--- src/rtl/keypad_scanner_if.sv ---
// ---------------------------------------------------------------------------
// keypad_scanner_if
// Signals between the keypad scanner, the Pmod KYPD pins and the display or
// event consumers.
//   row      : keypad row inputs, active-low, pulled up, asynchronous
//   col      : column drives, one-cold active-low
//   DispVal  : hex code of the last accepted key (to the display controller)
//   keyValid : one-cycle pulse whenever DispVal is (re)loaded
//   keyHeld  : high while a debounced key is down
// Modports: master = scanner side, slave = keypad model / consumer side.
// ---------------------------------------------------------------------------
interface keypad_scanner_if;
    logic [3:0] row;
    logic [3:0] col;
    logic [3:0] DispVal;
    logic       keyValid;
    logic       keyHeld;

    modport master (
        input  row,
        output col,
        output DispVal,
        output keyValid,
        output keyHeld
    );

    modport slave (
        output row,
        input  col,
        input  DispVal,
        input  keyValid,
        input  keyHeld
    );
endinterface

--- src/rtl/keypad_scanner.sv ---
// ---------------------------------------------------------------------------
// keypad_scanner
// Scans a 4x4 matrix keypad one column per slot, classifies each four-slot
// frame as NONE / KEY(code) / MULTI, debounces the result over DEBOUNCE_CNT
// identical frames and presents the accepted key as a hex code.
//
// Parameters:
//   SCAN_DIV      : clock cycles per column slot (>= 4)
//   DEBOUNCE_CNT  : identical frames needed to accept a press/release (1..15)
//   REPEAT_FRAMES : frames between auto-repeat pulses (repeat build only)
// Ports:
//   clk   : system clock
//   rst_n : synchronous active-low reset
//   kp    : keypad_scanner_if.master (row in; col, DispVal, keyValid,
//           keyHeld out)
// Build option:
//   KYPD_REPEAT_EN : when defined, keyValid re-pulses every REPEAT_FRAMES
//                    complete frames while a key stays pressed.
// ---------------------------------------------------------------------------
module keypad_scanner #(
    parameter int SCAN_DIV      = 100000,
    parameter int DEBOUNCE_CNT  = 4,
    parameter int REPEAT_FRAMES = 128
) (
    input logic              clk,
    input logic              rst_n,
    keypad_scanner_if.master kp
);
    localparam int               SLOT_W    = $clog2(SCAN_DIV);
    localparam logic [SLOT_W-1:0] SLOT_LAST = SLOT_W'(SCAN_DIV - 1);
    localparam logic [3:0]       DEB_MAX   = 4'(DEBOUNCE_CNT);
    // Key code per {column, row}, 4 bits each, entry 0 = col0/row0.
    localparam logic [63:0]      KEYMAP    = 64'hDCBA_E963_F852_0741;

    // Parameter sanity checks at elaboration.
    if (SCAN_DIV < 4) begin : g_bad_scan_div
        $error("keypad_scanner: SCAN_DIV must be >= 4");
    end
    if (DEBOUNCE_CNT < 1 || DEBOUNCE_CNT > 15) begin : g_bad_debounce
        $error("keypad_scanner: DEBOUNCE_CNT must be 1..15");
    end
    if (REPEAT_FRAMES < 1) begin : g_bad_repeat
        $error("keypad_scanner: REPEAT_FRAMES must be >= 1");
    end

    typedef enum logic [1:0] {
        RELEASED,
        PRESS_PEND,
        PRESSED,
        RELEASE_PEND
    } state_t;

    logic [3:0]        row_meta_q, row_sync_q;
    logic [SLOT_W-1:0] slot_q, slot_d;
    logic [1:0]        col_idx_q, col_idx_d;
    logic [1:0]        hits_q, hits_d;        // lows seen so far: 0, 1, 2 = many
    logic [3:0]        code_q, code_d;
    logic              prev_key_q, prev_key_d;
    logic [3:0]        prev_code_q, prev_code_d;
    logic [3:0]        stab_q, stab_d;
    state_t            state_q, state_d;
    logic [3:0]        disp_q, disp_d;
    logic              valid_q, valid_d;

    logic              sample_en, frame_end;
    logic [3:0]        row_low;
    logic [3:0]        row_code [4];
    logic [1:0]        slot_hits, tot_hits;
    logic [3:0]        slot_code, tot_code;
    logic              res_key, same_res, deb_hit, key_match;
    logic              accept, stay_pressed, rep_fire;

    // Rows are sampled on the last cycle of a slot, before the column moves.
    assign sample_en = (slot_q == SLOT_LAST);
    assign frame_end = sample_en && (col_idx_q == 2'd3);

    for (genvar gi = 0; gi < 4; gi++) begin : g_row
        assign row_low[gi]  = ~row_sync_q[gi];
        assign row_code[gi] = KEYMAP[{col_idx_q, 2'(gi), 2'b00} +: 4];
    end

    // Lows in the current slot, saturating at "many".
    always_comb begin
        slot_hits = 2'd0;
        slot_code = 4'h0;
        for (int j = 0; j < 4; j++) begin
            if (row_low[j]) begin
                slot_hits = (slot_hits == 2'd0) ? 2'd1 : 2'd2;
                slot_code = row_code[j];
            end
        end
    end

    // Whole-frame tally including the slot being sampled right now.
    always_comb begin
        if (hits_q == 2'd0) begin
            tot_hits = slot_hits;
        end else if (slot_hits == 2'd0) begin
            tot_hits = hits_q;
        end else begin
            tot_hits = 2'd2;
        end
        tot_code = (slot_hits != 2'd0) ? slot_code : code_q;
    end

    // MULTI collapses to NONE for everything downstream.
    assign res_key   = (tot_hits == 2'd1);
    assign same_res  = (res_key == prev_key_q) && (!res_key || (tot_code == prev_code_q));
    assign key_match = res_key && (tot_code == disp_q);

    always_comb begin
        slot_d      = sample_en ? '0 : slot_q + SLOT_W'(1);
        col_idx_d   = sample_en ? col_idx_q + 2'd1 : col_idx_q;
        hits_d      = hits_q;
        code_d      = code_q;
        prev_key_d  = prev_key_q;
        prev_code_d = prev_code_q;
        stab_d      = stab_q;
        if (sample_en) begin
            hits_d = frame_end ? 2'd0 : tot_hits;
            code_d = frame_end ? 4'h0 : tot_code;
        end
        if (frame_end) begin
            if (same_res) begin
                stab_d = (stab_q >= DEB_MAX) ? DEB_MAX : stab_q + 4'd1;
            end else begin
                stab_d      = 4'd1;
                prev_key_d  = res_key;
                prev_code_d = res_key ? tot_code : 4'h0;
            end
        end
    end

    assign deb_hit = (stab_d >= DEB_MAX);

    // Debounce FSM; only frame ends can move it.
    always_comb begin
        state_d      = state_q;
        accept       = 1'b0;
        stay_pressed = 1'b0;
        if (frame_end) begin
            unique case (state_q)
                RELEASED: begin
                    if (res_key) begin
                        if (deb_hit) begin
                            state_d = PRESSED;
                            accept  = 1'b1;
                        end else begin
                            state_d = PRESS_PEND;
                        end
                    end
                end
                PRESS_PEND: begin
                    // A different key reloads the count, so deb_hit here
                    // implies the same key for DEBOUNCE_CNT frames.
                    if (!res_key) begin
                        state_d = RELEASED;
                    end else if (deb_hit) begin
                        state_d = PRESSED;
                        accept  = 1'b1;
                    end
                end
                PRESSED: begin
                    if (key_match) begin
                        stay_pressed = 1'b1;
                    end else if (!res_key && deb_hit) begin
                        state_d = RELEASED;
                    end else begin
                        state_d = RELEASE_PEND;
                    end
                end
                RELEASE_PEND: begin
                    // Another key held here is ignored until a full release.
                    if (key_match) begin
                        state_d = PRESSED;
                    end else if (!res_key && deb_hit) begin
                        state_d = RELEASED;
                    end
                end
                default: state_d = RELEASED;
            endcase
        end
        disp_d  = accept ? tot_code : disp_q;
        valid_d = accept | rep_fire;
    end

`ifdef KYPD_REPEAT_EN
    localparam int             REP_W    = $clog2(REPEAT_FRAMES + 1);
    localparam logic [REP_W-1:0] REP_LAST = REP_W'(REPEAT_FRAMES - 1);

    logic [REP_W-1:0] rep_q, rep_d;

    // Counts whole frames spent in PRESSED; a return from RELEASE_PEND keeps
    // the frozen count, only a fresh acceptance restarts it.
    assign rep_fire = stay_pressed && (rep_q == REP_LAST);

    always_comb begin
        rep_d = rep_q;
        if (accept || rep_fire) begin
            rep_d = '0;
        end else if (stay_pressed) begin
            rep_d = rep_q + REP_W'(1);
        end
    end

    always_ff @(posedge clk) begin
        if (!rst_n) begin
            rep_q <= '0;
        end else begin
            rep_q <= rep_d;
        end
    end
`else
    assign rep_fire = 1'b0;
`endif

    always_ff @(posedge clk) begin
        if (!rst_n) begin
            row_meta_q  <= 4'hF;
            row_sync_q  <= 4'hF;
            slot_q      <= '0;
            col_idx_q   <= 2'd0;
            hits_q      <= 2'd0;
            code_q      <= 4'h0;
            prev_key_q  <= 1'b0;
            prev_code_q <= 4'h0;
            stab_q      <= 4'd0;
            state_q     <= RELEASED;
            disp_q      <= 4'h0;
            valid_q     <= 1'b0;
        end else begin
            row_meta_q  <= kp.row;
            row_sync_q  <= row_meta_q;
            slot_q      <= slot_d;
            col_idx_q   <= col_idx_d;
            hits_q      <= hits_d;
            code_q      <= code_d;
            prev_key_q  <= prev_key_d;
            prev_code_q <= prev_code_d;
            stab_q      <= stab_d;
            state_q     <= state_d;
            disp_q      <= disp_d;
            valid_q     <= valid_d;
        end
    end

    assign kp.col      = ~(4'b0001 << col_idx_q);
    assign kp.DispVal  = disp_q;
    assign kp.keyValid = valid_q;
    assign kp.keyHeld  = (state_q == PRESSED) || (state_q == RELEASE_PEND);

endmodule

--- src/flat_wrapper.sv ---
// flat-port wrapper written by rule: the top's interface ports become plain ports
module keypad_scanner_flat 
#(
    parameter int SCAN_DIV      = 100000,
    parameter int DEBOUNCE_CNT  = 4,
    parameter int REPEAT_FRAMES = 128
)
  (clk, rst_n, kp_row, kp_col, kp_DispVal, kp_keyValid, kp_keyHeld);
  keypad_scanner_if kp_i ();
  input logic clk;
  input logic rst_n;
  input wire logic [$bits(kp_i.row)-1:0] kp_row;
  output wire logic [$bits(kp_i.col)-1:0] kp_col;
  output wire logic [$bits(kp_i.DispVal)-1:0] kp_DispVal;
  output wire logic [$bits(kp_i.keyValid)-1:0] kp_keyValid;
  output wire logic [$bits(kp_i.keyHeld)-1:0] kp_keyHeld;
  assign kp_i.row = kp_row;
  assign kp_col = kp_i.col;
  assign kp_DispVal = kp_i.DispVal;
  assign kp_keyValid = kp_i.keyValid;
  assign kp_keyHeld = kp_i.keyHeld;
  keypad_scanner #(.SCAN_DIV(SCAN_DIV), .DEBOUNCE_CNT(DEBOUNCE_CNT), .REPEAT_FRAMES(REPEAT_FRAMES)) u_core (.clk(clk), .rst_n(rst_n), .kp(kp_i));
endmodule
--- config.mk ---
export PLATFORM = ihp-sg13g2
export DESIGN_NAME = keypad_scanner_flat
export DESIGN_NICKNAME = d
export VERILOG_FILES = /design/src/rtl/keypad_scanner_if.sv /design/src/rtl/keypad_scanner.sv /design/src/flat_wrapper.sv
export SDC_FILE = /design/constraint.sdc
export NUM_CORES = 1
export LEC_CHECK = 0
export CAP_MARGIN = 20
export CORE_MARGIN = 24
export CORE_UTILIZATION = 50
export CTS_CLUSTER_SIZE = 5
export DETAILED_ROUTE_END_ITERATION = 10
export DONT_BUFFER_PORTS = 1
export GPL_TIMING_DRIVEN = 0
export PLACE_DENSITY = 0.77
export SYNTH_ARGS = -nofsm -noshare
export SYNTH_HDL_FRONTEND = slang
export SYNTH_SLANG_ARGS = --single-unit
--- constraint.sdc ---
create_clock -name clk -period 2.4 [get_ports clk]
set_input_delay 0.48 -clock clk [delete_from_list [all_inputs] [get_ports clk]]
set_output_delay 0.48 -clock clk [all_outputs]
set_load 0.05 [all_outputs]
==> impl_metrics.ini, run 1 <==
[setup_path]
critPathLaunchType = flip-flop
crit_start = u_core.row_sync_q[0]
critPathMaxFanout = 8
cp.required_ns = 2.52
crit_path_end_kind = flip-flop
worstPathArrival_ns = 2.38
crit_type = flip-flop to flip-flop
timing.rr.start = u_core.row_sync_q[0]

[power]
p_clk_frac = 0.210
peakVddDrop_mv = 2.228
power_frac_comb = 0.046
power_leakage_nw = 237.6
seqPwrFrac = 0.744
power.density_nw_per_um2 = 275.9
power_switching_w = 0.0002166
internal_power_w = 0.001238
power.total_w = 0.001455
p_sw_frac = 0.1489

[finish]
mostFrequentLayoutCells = 48 x dfrbpq_1, 48 x tiehi, 33 x nor2_1
nets = 370
final_area_sq_um = 5273
utilization = 0.6024
fin_cells = 362
area_growth_pct = 12.68
fillCellCount = 470
insertedDiodeCount = 0
drive_gt1_frac = 0.06077

[route]
wire_per_inst_um = 20.43
num_vias = 2045
drc_errors = 0
routed_wl_mm = 7.397
metal2Wirelength_mm = 3.923
vias_per_cell = 5.649
routed-wl-metal4_um = 297
final_antenna_net_count = 0
drt_iter0_markers = 89
dr_wl_metal3_mm = 3.176
first_pass_iters = 4

[global_route]
grt_pass1_wl_mm = 12.31
grt_pass1_vias = 2060
antenna_found_initial = 0
overflow = 0
grt_max_degree = 9
grt_use_total = 0.05045

[floorplanning]
taps = 0
die_height_um = 144.7
initial_core_util = 0.5346
core_sq_um = 8753
ios = 16
fp.dieW_um = 144.7
rows = 24
die_area_sq_um = 20950

[yosys]
synth_top_area_frac = 0.5025
netlist_area_sq_um = 4679
yosysSeqAreaShare = 0.5025
avgSynthCellArea_sq_um = 16.08
synth_cells = 291
synth_cell_types = 32
yosys-top-cells-area = dfrbpq_1 50%, nor2_1 5.1%, xnor2_1 4.3%
synth-seq-cells = 48
ys.flop_type = dfrbpq_1
ys_warn_count = 1
synth_top_area_cell = dfrbpq_1

[clock_network]
tritoncts = done
insertion_delay_ns = 0.23
clk_pin_slew_ns = 0.04
clock-sinks = 48
htree_num_levels = 3
cts_buffers = 9
clk_path_buf_depth = 2
cts_root_buf = buf_4

[sta]
post-route-min-period_ns = 2.259
rsz0062_at_grt = no
hold_viol_final = 0
relSlewSlack = 0.8655
worstMarginPinSlew_ns = 0.3373
worst_clock_skew_ns = 0.005196
fin_ws_ns = 0.1410
fmax_ghz = 0.4427
finalSetupViolCount = 0
fin_crit_sh = 0.9413
drv_slew = 0
fanout_violations = 0

[job]
max_cap_viol_count = 0

[placement]
routabilityCongestion = 0.4844
dp_slack_ns = -0.04870
dp_hpwl_mm = 5.745
port_buffers = 0
placed_area_sq_um = 5108
placed_cells = 350

[worst_hold_path]
hold_class = flip-flop to flip-flop
hp-start = u_core.row_meta_q[1]

[run_status]
status = finished clean
-- metal layers --
layer / share of wire / global-route usage / vias up
Metal1: - / - / 1109
Metal5: 0 / 0 / -
Metal4: 0.040 / 0 / 0
Metal2: 0.53 / 0.1283 / 882
Metal3: 0.43 / 0.07910 / 54
-- through the flow --
step           setup TNS (ns)  hold WS [ns]
6_report                    0        0.2670
5_1_grt                     0        0.2849
4_1_cts                     0        0.2680
3_5_place_dp         -0.06634        0.2554
3_3_place_gp                0        0.2564
2_1_floorplan               0        0.2526
-- path summary, 6_finish.rpt --
path | end | slack, ns | depth (start not counted)
hold / removal | u_core.row_sync_q[1] | 0.27 | 1
hold reg to reg | u_core.row_sync_q[1] | 0.27 | 1
setup / recovery | u_core.kp.DispVal[1] | 0.14 | 14
setup reg to reg | u_core.kp.DispVal[1] | 0.14 | 14
-- cell type report --
type / count / area [sq um] / share of cell area
Sequential cell: 48 / 2351 / 0.4460
Inverter: 16 / 87.09 / 0.01652
Clock buffer: 9 / 130.6 / 0.02478
Buffer: 15 / 145.2 / 0.02753
Timing Repair Buffer: 15 / 110.7 / 0.02099
Multi-Input combinational cell: 211 / 2099 / 0.3981
Tie cell: 48 / 348.4 / 0.06607
-- synthesized netlist by cell type (2+ instances only) --
library cell,instances
xor2_1,8
a221oi_1,3
inv_1,16
a21o_1,5
nand2b_1,17
nor2b_1,6
nor3_1,3
buf_1,9
and2_1,7
nor2_1,33
o21ai_1,19
dfrbpq_1,48
nand3b_1,3
and3_1,2
buf_4,2
nand3_1,11
mux2_1,6
and4_1,2
nand4_1,10
nand2_1,25
or2_1,6
nor4_1,4
xnor2_1,14
nand2_2,2
buf_2,3
a21oi_1,21
-- power by group through the flow --
stage,Clock [W],Sequential (W),Combinational [W]
floorplan,0,0.00109,0.0000514
global placement,0,0.00110,0.0000617
detailed placement,0,0.00110,0.0000651
CTS,0.000313,0.00108,0.0000656
global route,0.000346,0.00108,0.0000760
finish,0.000306,0.00108,0.0000671
-- critical path, stage by stage (launching register included) --
cell	delay, ns
dfrbpq_1	0.19
buf_8	0.07
buf_1	0.17
nand2_2	0.12
a21o_1	0.14
a221oi_1	0.25
mux2_1	0.22
nand4_1	0.05
buf_4	0.10
buf_1	0.17
or2_1	0.13
buf_4	0.09
buf_1	0.19
mux2_1	0.20
and2_1	0.07
-- timing repair --
action                     CTS  global route
gates resized for setup      1             3
setup buffers                1             2
pin swaps                    0             1
setup endpoints to repair    4             5
hold buffers                 0             0
-- sequential cells by signal, indices dropped and copies added (netlist names) --
register / cells
u_core.hits_q: 2
u_core.kp.keyValid: 1
u_core.prev_key_q: 1
u_core.state_q: 1
u_core.code_q: 4
u_core.row_meta_q: 4
u_core.prev_code_q: 4
u_core.row_sync_q: 4
u_core.col_idx_q: 2
u_core.kp.DispVal: 4
u_core.slot_q: 17
u_core.stab_q: 4
-- cells by family after synthesis --
| kind of cell | Yosys count | share of synthesized area |
|---|---|---|
| flip-flops | 48 | 0.5025 |
| AO/OA/AOI/OAI | 49 | 0.1027 |
| other | 1 | 0.001551 |
| AND/OR/NAND/NOR | 134 | 0.2520 |
| multiplexers | 6 | 0.02327 |
| XOR/XNOR | 22 | 0.06824 |
| buffers and inverters | 31 | 0.04963 |
Note: power is estimated with default switching activity, not from simulation.
==> run 2: changes to the inputs <==
--- a/config.mk
+++ b/config.mk
@@ -6,6 +6,7 @@
 export NUM_CORES = 1
 export LEC_CHECK = 0
 export CAP_MARGIN = 20
+export CORE_ASPECT_RATIO = 0.8
 export CORE_MARGIN = 24
 export CORE_UTILIZATION = 50
 export CTS_CLUSTER_SIZE = 5
==> run 2 against run 1 <==
Effect of this change: via count increased by 0.93%; largest power group unchanged; first-iteration DRC count up 17%; utilization is 1.4 points lower; fmax increased by 3.1%; clock skew hardly changed; sequential power about the same; wire length is 2.0% higher; combinational power up 3%; worst setup slack better by 0.068 ns; critical path depth up 1; power is essentially flat; global-route usage increased by 0.25 points.
==> impl_metrics.ini, run 2 (synthesized netlist as in run 1, its figures left out) <==
[finish]
area_growth_pct = 13.03
nets = 372
final_area_sq_um = 5289
seqCellArea_sq_um = 2351
mostFrequentLayoutCells = 48 x dfrbpq_1, 48 x tiehi, 33 x nor2_1
largest_register_ffs = 17
multi_input_area_sq_um = 2099
regMostFlops = u_core.slot_q
insertedDiodeCount = 0
utilization = 0.5889
fillCellCount = 484
drive_gt1_frac = 0.06319

[route]
vias_per_cell = 5.670
drc_errors = 0
routed-wl-metal4_um = 178
final_antenna_net_count = 0
wire_per_inst_um = 20.73
num_vias = 2064
first_pass_iters = 4
drt_iter0_markers = 104
dr_wl_metal3_mm = 3.637
routed_wl_mm = 7.545
metal2Wirelength_mm = 3.729

[power]
peakVddDrop_mv = 2.222
power_leakage_nw = 251.7
power.total_w = 0.001454
power.density_nw_per_um2 = 274.9

[sta]
rsz0062_at_grt = no
relSlewSlack = 0.8606
fmax_ghz = 0.4565
worstMarginPinSlew_ns = 0.3495
fin_ws_ns = 0.2093
post-route-min-period_ns = 2.191
hold_viol_final = 0
worst_clock_skew_ns = 0.005459
fin_crit_sh = 0.9128
drv_slew = 0
fanout_violations = 0
setup_tns_ns = 0
finalSetupViolCount = 0

[worst_hold_path]
holdPathStages = 1
hold_class = flip-flop to flip-flop

[setup_path]
cp.required_ns = 2.52
reg2reg_depth = 15
worstPathArrival_ns = 2.32
critPathMaxFanout = 8
crit_path_end_kind = flip-flop
critPathLaunchType = flip-flop
crit_type = flip-flop to flip-flop

[placement]
placed_area_sq_um = 5108
dp_slack_ns = 0.01991
routabilityCongestion = 0.4782
dp_hpwl_mm = 5.868
port_buffers = 0

[global_route]
overflow = 0
grt_max_degree = 9
grt_use_total = 0.05298
grt_pass1_wl_mm = 12.41
antenna_found_initial = 0
grt_pass1_vias = 2122

[floorplanning]
taps = 0
ios = 16
fp.dieW_um = 156.2
die_height_um = 134.5
rows = 22
core_sq_um = 8981
die_area_sq_um = 21010
initial_core_util = 0.5210

[clock_network]
insertion_delay_ns = 0.24
clk_path_buf_depth = 2
htree_num_levels = 3
cts_buffers = 9
clock-sinks = 48
clk_pin_slew_ns = 0.04
cts_root_buf = buf_4
tritoncts = done

[job]
max_cap_viol_count = 0

[run_status]
status = finished clean
run 2: cell count changes in the layout (fill, tap and decap cells not counted):
| cell | delta |
|---|---|
| buf_1 | +1 |
| buf_2 | +1 |
run 2: per-layer routing:
layer / track usage / vias to the layer above / part of all wire
Metal1: - / 1112 / -
Metal2: 0.1192 / 908 / 0.49
Metal3: 0.09497 / 44 / 0.48
Metal4: 0 / 0 / 0.024
Metal5: 0 / - / 0
run 2: what timing repair did:
item                                    CTS  global route
pin swaps                                 0             1
resized for setup                         0             4
hold buffers                              0             0
endpoints found under the setup margin    1             4
setup buffers                             1             4
run 2: stage by stage:
stage,cells,hold slack [ns]
finish,364,0.2702
global route,364,0.2780
CTS,360,0.2731
detailed placement,350,0.2641
global placement,338,0.2613
floorplan,338,0.2526
run 2: power by group:
group / switching, W / total (W) / internal [W]
clock: 0.000166 / 0.000303 / 0.000138
combinational: 0.0000455 / 0.0000688 / 0.0000233
sequential: 0.00000453 / 0.00108 / 0.00108
total: 0.000216 / 0.00145 / 0.00124
run 2: area by class of cell:
class,instances,area share
plain buffers,15,0.02744
clock buffers,9,0.02470
inverters,16,0.01647
multi-input cells,211,0.3969
flip-flops and latches,48,0.4446
tie cells,48,0.06587
repair buffers,17,0.02401
run 2: path summary, 6_finish.rpt:
path                        start                    to  slack (ns)
max          u_core.row_sync_q[0]  u_core.kp.DispVal[1]        0.21
min          u_core.row_meta_q[1]  u_core.row_sync_q[1]        0.27
max reg2reg  u_core.row_sync_q[0]  u_core.kp.DispVal[1]        0.21
min reg2reg  u_core.row_meta_q[1]  u_core.row_sync_q[1]        0.27
run 2: worst max-delay path, cell delays in order, from the launching register on:
cell,delay (ns)
dfrbpq_1,0.20
buf_8,0.08
buf_1,0.17
nand2_2,0.12
a21o_1,0.14
a221oi_1,0.14
buf_2,0.12
mux2_1,0.16
nand4_1,0.05
buf_4,0.09
buf_1,0.17
or2_1,0.13
buf_4,0.08
buf_1,0.15
mux2_1,0.20
and2_1,0.08
